[src/rtl/lsu_pkg.sv]
// Shared mem_op encoding (also used by decode), FSM state type and small field helpers.
package lsu_pkg;

  // mem_op[4:3] operation
  localparam logic [1:0] OP_NOP = 2'b00;
  localparam logic [1:0] OP_RD  = 2'b01;
  localparam logic [1:0] OP_WR  = 2'b10;

  // mem_op[1:0] access length (2'b11 is reserved and behaves as a no-op)
  localparam logic [1:0] LEN_B  = 2'b00;
  localparam logic [1:0] LEN_H  = 2'b01;
  localparam logic [1:0] LEN_W  = 2'b10;
  localparam logic [1:0] LEN_RSV = 2'b11;

  typedef enum logic [1:0] {
    S_IDLE = 2'b00,
    S_REQ  = 2'b01,
    S_WAIT = 2'b10,
    S_DONE = 2'b11
  } lsu_state_t;

  function automatic logic [1:0] op_of(input logic [4:0] m);
    return m[4:3];
  endfunction

  function automatic logic sign_of(input logic [4:0] m);
    return m[2];
  endfunction

  function automatic logic [1:0] len_of(input logic [4:0] m);
    return m[1:0];
  endfunction

  // Only real reads/writes of a defined length touch memory; everything else is a no-op.
  function automatic logic op_active(input logic [4:0] m);
    return ((op_of(m) == OP_RD) || (op_of(m) == OP_WR)) && (len_of(m) != LEN_RSV)
           && (op_of(m) != OP_NOP);
  endfunction

endpackage

[src/rtl/lsu_align.sv]
// Byte-lane steering for a 32-bit word port: strobes, store replication,
// load extraction with sign/zero extension, and misalignment detect.
module lsu_align
  import lsu_pkg::*;
(
  input  logic [1:0]  addr_lo_i,
  input  logic [1:0]  len_i,
  input  logic        sign_i,
  input  logic [31:0] wdata_i,
  input  logic [31:0] rdata_i,
  output logic [3:0]  be_o,
  output logic [31:0] wdata_o,
  output logic [31:0] rdata_o,
  output logic        misaligned_o
);

  logic [31:0] rsh;

  // Strobes, replicated store data and alignment check for the request side.
  always_comb begin
    be_o         = 4'b0000;
    wdata_o      = wdata_i;
    misaligned_o = 1'b0;
    case (len_i)
      LEN_B: begin
        be_o    = 4'b0001 << addr_lo_i;
        wdata_o = {4{wdata_i[7:0]}};
      end
      LEN_H: begin
        be_o         = 4'b0011 << addr_lo_i;
        wdata_o      = {2{wdata_i[15:0]}};
        misaligned_o = addr_lo_i[0];
      end
      LEN_W: begin
        be_o         = 4'b1111;
        misaligned_o = |addr_lo_i;
      end
      default: ;
    endcase
  end

  // Shift the addressed lane down to bit 0, then extend to 32 bits.
  always_comb begin
    rsh     = rdata_i >> {addr_lo_i, 3'b000};
    rdata_o = rsh;
    case (len_i)
      LEN_B:   rdata_o = {{24{sign_i & rsh[7]}}, rsh[7:0]};
      LEN_H:   rdata_o = {{16{sign_i & rsh[15]}}, rsh[15:0]};
      default: rdata_o = rsh;
    endcase
  end

endmodule

[src/rtl/lsu.sv]
// MEM-stage load/store unit: drives the word-wide data memory handshake and
// stalls the pipeline while an access is outstanding.
module lsu
  import lsu_pkg::*;
#(
  parameter int ADDR_W = 32,
  parameter int DATA_W = 32
) (
  input  logic              clk,
  input  logic              rst,
  input  logic              ex_valid,
  input  logic [4:0]        mem_op,
  input  logic [ADDR_W-1:0] ex_addr,
  input  logic [DATA_W-1:0] ex_wdata,
  output logic              lsu_stall,
  output logic              lsu_done,
  output logic [DATA_W-1:0] lsu_rdata,
  output logic              lsu_misaligned,
  output logic              dmem_req,
  input  logic              dmem_gnt,
  output logic              dmem_we,
  output logic [ADDR_W-1:0] dmem_addr,
  output logic [3:0]        dmem_be,
  output logic [DATA_W-1:0] dmem_wdata,
  input  logic              dmem_rvalid,
  input  logic [DATA_W-1:0] dmem_rdata
);

  lsu_state_t        state_q, state_d;
  logic [ADDR_W-1:0] addr_q, addr_d;
  logic [1:0]        len_q, len_d;
  logic              sign_q, sign_d;
  logic              req_q, req_d;
  logic              we_q, we_d;
  logic [3:0]        be_q, be_d;
  logic [DATA_W-1:0] wdata_q, wdata_d;
  logic [DATA_W-1:0] rdata_q, rdata_d;
  logic              mis_q, mis_d;

  logic [1:0]        al_addr_lo;
  logic [1:0]        al_len;
  logic              al_sign;
  logic [3:0]        al_be;
  logic [DATA_W-1:0] al_wdata;
  logic [DATA_W-1:0] al_rdata;
  logic              al_mis;

  // In IDLE the aligner looks at the incoming command; afterwards at the latched one.
  always_comb begin
    al_addr_lo = addr_q[1:0];
    al_len     = len_q;
    al_sign    = sign_q;
    if (state_q == S_IDLE) begin
      al_addr_lo = ex_addr[1:0];
      al_len     = len_of(mem_op);
      al_sign    = sign_of(mem_op);
    end
  end

  lsu_align u_align (
    .addr_lo_i    (al_addr_lo),
    .len_i        (al_len),
    .sign_i       (al_sign),
    .wdata_i      (ex_wdata),
    .rdata_i      (dmem_rdata),
    .be_o         (al_be),
    .wdata_o      (al_wdata),
    .rdata_o      (al_rdata),
    .misaligned_o (al_mis)
  );

  // Next-state, registered-output updates and stall/done decode.
  always_comb begin
    state_d   = state_q;
    addr_d    = addr_q;
    len_d     = len_q;
    sign_d    = sign_q;
    req_d     = req_q;
    we_d      = we_q;
    be_d      = be_q;
    wdata_d   = wdata_q;
    rdata_d   = rdata_q;
    mis_d     = mis_q;
    lsu_stall = 1'b0;
    lsu_done  = 1'b0;
    case (state_q)
      S_IDLE: begin
        if (ex_valid && op_active(mem_op)) begin
          lsu_stall = 1'b1;
          if (al_mis) begin
            // Misaligned: report immediately, never touch memory.
            state_d = S_DONE;
            mis_d   = 1'b1;
            rdata_d = '0;
          end else begin
            state_d = S_REQ;
            addr_d  = ex_addr;
            len_d   = len_of(mem_op);
            sign_d  = sign_of(mem_op);
            req_d   = 1'b1;
            we_d    = (op_of(mem_op) == OP_WR);
            be_d    = al_be;
            wdata_d = al_wdata;
            rdata_d = '0;
            mis_d   = 1'b0;
          end
        end
      end
      S_REQ: begin
        lsu_stall = 1'b1;
        if (dmem_gnt) begin
          req_d   = 1'b0;
          state_d = we_q ? S_DONE : S_WAIT;
        end
      end
      S_WAIT: begin
        lsu_stall = 1'b1;
        if (dmem_rvalid) begin
          rdata_d = al_rdata;
          state_d = S_DONE;
        end
      end
      S_DONE: begin
        lsu_done = 1'b1;
        mis_d    = 1'b0;
        state_d  = S_IDLE;
      end
      default: state_d = S_IDLE;
    endcase
  end

  // State and memory-port registers with synchronous reset.
  always_ff @(posedge clk) begin
    if (rst) begin
      state_q <= S_IDLE;
      addr_q  <= '0;
      len_q   <= LEN_B;
      sign_q  <= 1'b0;
      req_q   <= 1'b0;
      we_q    <= 1'b0;
      be_q    <= 4'b0000;
      wdata_q <= '0;
      rdata_q <= '0;
      mis_q   <= 1'b0;
    end else begin
      state_q <= state_d;
      addr_q  <= addr_d;
      len_q   <= len_d;
      sign_q  <= sign_d;
      req_q   <= req_d;
      we_q    <= we_d;
      be_q    <= be_d;
      wdata_q <= wdata_d;
      rdata_q <= rdata_d;
      mis_q   <= mis_d;
    end
  end

  assign dmem_req       = req_q;
  assign dmem_we        = we_q;
  assign dmem_addr      = {addr_q[ADDR_W-1:2], 2'b00};
  assign dmem_be        = be_q;
  assign dmem_wdata     = wdata_q;
  assign lsu_rdata      = rdata_q;
  assign lsu_misaligned = mis_q;

endmodule

[config.mk]
export PLATFORM = ihp-sg13g2
export DESIGN_NAME = lsu
export DESIGN_NICKNAME = d
export VERILOG_FILES = /design/src/rtl/lsu_pkg.sv /design/src/rtl/lsu_align.sv /design/src/rtl/lsu.sv
export SDC_FILE = /design/constraint.sdc
export NUM_CORES = 1
export LEC_CHECK = 0
export BUFFER_PORTS_ARGS = -buffer_cell sg13g2_buf_4
export CAP_MARGIN = 20
export CELL_PAD_IN_SITES_DETAIL_PLACEMENT = 0
export CELL_PAD_IN_SITES_GLOBAL_PLACEMENT = 2
export CORE_MARGIN = 18
export CORE_UTILIZATION = 35
export CTS_CLUSTER_SIZE = 6
export DETAILED_ROUTE_END_ITERATION = 16
export PLACE_DENSITY_LB_ADDON = 0.1
export SKIP_CTS_REPAIR_TIMING = 1
export SLEW_MARGIN = 20
export SYNTH_ARGS = -nofsm -noshare
export SYNTH_HDL_FRONTEND = slang
export SYNTH_SLANG_ARGS = --single-unit
[constraint.sdc]
create_clock -name clk -period 3 [get_ports clk]
set_clock_uncertainty 0.2 [all_clocks]
set_input_delay 0.3 -clock clk [delete_from_list [all_inputs] [get_ports clk]]
set_output_delay 0.3 -clock clk [all_outputs]
set_load 0.05 [all_outputs]
==> flow_summary_export.csv <==
group,metric,value,unit
outcome,status,"complete, but fails checks",
outcome,violations,"hold timing, fanout limit",
yosys,synth-seq-cells,108,
placement,portBuffers,208,
sta,finalSetupViolCount,0,
sta,drv_fanout,1,
worst_setup_path,path_max_fanout,8,
worst_setup_path,arrival,2.19,ns
clock_network,cts_made_buffers,17,
yosys,synth_flop_cell,"dfrbpq_1",
routing,drc,0,
worst_hold_path,hold_path.class,"input pin to register",
yosys,synth.area.top_cells,"dfrbpq_1 49%, mux2_1 7.8%, nand2_1 7.5%, a21oi_1 5.4%, nor2_1 3.9%",
cells_and_area,fill_cells,1754,
worst_setup_path,crit_required,2.97,ns
pwr,power_density,263,nW/um2
routing,ant_nets,0,
yosys,synth_area,10900,um2
routing,routed-via-count,5584,
cells_and_area,fin_nets,1133,
worst_setup_path,end_kind,"register",
die,core_area,30500,um2
clock_network,cts_tree,"built",
cells_and_area,area_growth,44.0,%
die,nWellTaps,0,
yosys,yosys.area.top_type,"dfrbpq_1",
grt,grt_overflow_total,0,
grt,antenna_found_initial,0,
sta,holdWs,-0.00338,ns
grt,grt_pass1_wl,42000,um
routing,drt_iter0_markers,218,
placement,dp_hpwl,23700,um
die,rows,46,
yosys,synth_cell_type_count,30,
yosys,yosysWarnings,1,
sta,layout_min_cycle_time,2.23,ns
sta,maxSlewHeadroom,85.8,%
worst_setup_path,critPathLaunchType,"register",
cells_and_area,n_antenna_cell,0,
sta,setup_tns,0,ns
clock_network,clk_path_buf_depth,2,
clock_network,htree_levels,4,
routing,dr.pass1.iters,4,
cells_and_area,fin_util,51.3,%
sta,hold_viol,1,
clock_network,clkLatencyLatePin,0.30,ns
pwr,vdd_drop_max,5790,uV
sta,period_share,74.2,%
placement,place.gp.congestion,0.551,
sta,grt_setup_unrepaired,"no",
sta,max_freq,449,MHz
pwr,power_leakage,1040,nW
worst_setup_path,critPathKind,"register to register",
yosys,avgSynthCellArea,16.0,um2
grt,grt_pass1_vias,5878,
flow_run,maxCapViolCount,0,
routing,vias_per_cell,5.43,
grt,grt_max_degree,17,
clock_network,clk_pin_slew_worst_paths,0.03,ns
sta,worst_pin_slew,0.357,ns
clock_network,cts-root-buf,"buf_8",
grt,track_usage,8.23,%
cells_and_area,drive_gt1_share,22.1,%
clock_network,clkSinkCount,108,
die,initial_core_util,35.6,%
yosys,syn_inst,679,
die,die_x,212,um
yosys,yosysTopAreaCellShare,48.6,%
worst_setup_path,r2r_slack,0.77,ns
yosys,ys_seq_area_share,48.6,%
die,dieHeight,212,um
sta,slew_violations,0,
routing,drt-total-wl,28400,um
routing,wl_per_cell,27.6,um
die,io_pins,211,
die,dieArea,45100,um2
==> final timing paths <==
| kind | start | cells after the start | endpoint |
|---|---|---|---|
| max | state_q[1] | 10 | addr_q[22] |
| min | ex_addr[0] | 3 | addr_q[0] |
| max reg2reg | state_q[1] | 10 | addr_q[22] |
| min reg2reg | dmem_wdata[3] | 2 | dmem_wdata[3] |
==> power by group <==
| part | internal, W | switching [W] | total [W] |
|---|---|---|---|
| Clock | 0.000802 | 0.000427 | 0.00123 |
| Sequential | 0.00206 | 0.0000370 | 0.00210 |
| Combinational | 0.000349 | 0.000444 | 0.000793 |
==> critical path: stages (launching register included) <==
cell and delay, ns:
dfrbpq_1 0.23, nor2_2 0.17, buf_1 0.21, mux2_1 0.30, nand2b_1 0.09, a21o_1 0.18
buf_1 0.16, buf_1 0.19, buf_1 0.20, nand2_1 0.09, a21oi_1 0.09
==> per-stage QoR <==
stage	worst slack, ns	area [um2]	instances	hold slack, ns	power, W
after floorplan	1.37	11700	787	0.0755	0.00263
after global placement	0.804	14200	967	0.0907	0.00287
after detailed placement	0.767	14200	967	0.0919	0.00288
after CTS	0.755	15000	988	-0.0527	0.00412
after global routing	0.575	15700	1029	0.00104	0.00427
final	0.774	15700	1029	-0.00338	0.00412
==> cell usage after synthesis, types with 2 or more instances <==
| library cell | instances |
|---|---|
| a21o_1 | 11 |
| a21oi_1 | 65 |
| a221oi_1 | 8 |
| a22oi_1 | 39 |
| and2_1 | 6 |
| and3_1 | 18 |
| buf_1 | 54 |
| buf_2 | 15 |
| buf_4 | 15 |
| buf_8 | 7 |
| dfrbpq_1 | 108 |
| inv_1 | 21 |
| mux2_1 | 47 |
| nand2_1 | 113 |
| nand2b_1 | 3 |
| nand3_1 | 3 |
| nand3b_1 | 3 |
| nand4_1 | 3 |
| nor2_1 | 59 |
| nor2b_1 | 13 |
| nor3_1 | 42 |
| nor4_1 | 2 |
| o21ai_1 | 17 |
==> placed cells by master (no fill, tap or decap), drive strengths merged, types with 2 or more instances in the layout <==
| cell | instances |
|---|---|
| tiehi | 108 |
| tielo | 2 |
| dlygate4sd3 | 41 |
| nand2b | 3 |
| a221oi | 8 |
| a21o | 11 |
| nand3 | 3 |
| nand3b | 3 |
| mux2 | 48 |
| nor2 | 60 |
| inv | 25 |
| a21oi | 65 |
| a22oi | 39 |
| buf | 288 |
| nor3 | 42 |
| and2 | 6 |
| nand4 | 3 |
| and3 | 18 |
| nand2 | 113 |
| nor2b | 13 |
| nor4 | 2 |
| o21ai | 17 |
| dfrbpq | 108 |
==> area by class of cell <==
cell class	count	area (um2)	share of cell area, %
Sequential cell	108	5290	33.8
Multi-Input combinational cell	457	4550	29.0
Clock inverter	4	21.8	0.139
Clock buffer	17	749	4.78
Tie cell	110	798	5.10
Inverter	21	114	0.730
Timing Repair Buffer	312	4150	26.5
==> cells by family (layout without fill, tap and decap cells) <==
| group | Yosys count | in the layout | share of synthesized area [%] |
|---|---|---|---|
| simple gates | 267 | 267 | 20.2 |
| compound gates | 140 | 140 | 13.1 |
| buf+inv | 112 | 354 | 9.43 |
| flops | 108 | 108 | 48.6 |
| mux | 49 | 49 | 8.37 |
| other cells | 2 | 110 | 0.133 |
| xor+xnor | 1 | 1 | 0.133 |
==> sequential cells by signal, summed over array words and instances (netlist names), 2 cells and up <==
register and flops:
dmem_be 4, lsu_rdata 32, addr_q 32, len_q 2, state_q 2, dmem_wdata 32
==> routing by layer <==
| layer | wire [um] | global-route usage (%) | vias up | share of wire [%] |
|---|---|---|---|---|
| Metal4 | 345 | 0.0885 | 0 | 1.2 |
| Metal1 | - | - | 2955 | - |
| Metal5 | 0 | 0 | - | 0 |
| Metal2 | 14700 | 19.5 | 2576 | 52 |
| Metal3 | 13300 | 13.9 | 53 | 47 |
No activity file was read; power rests on OpenSTA's default activity.
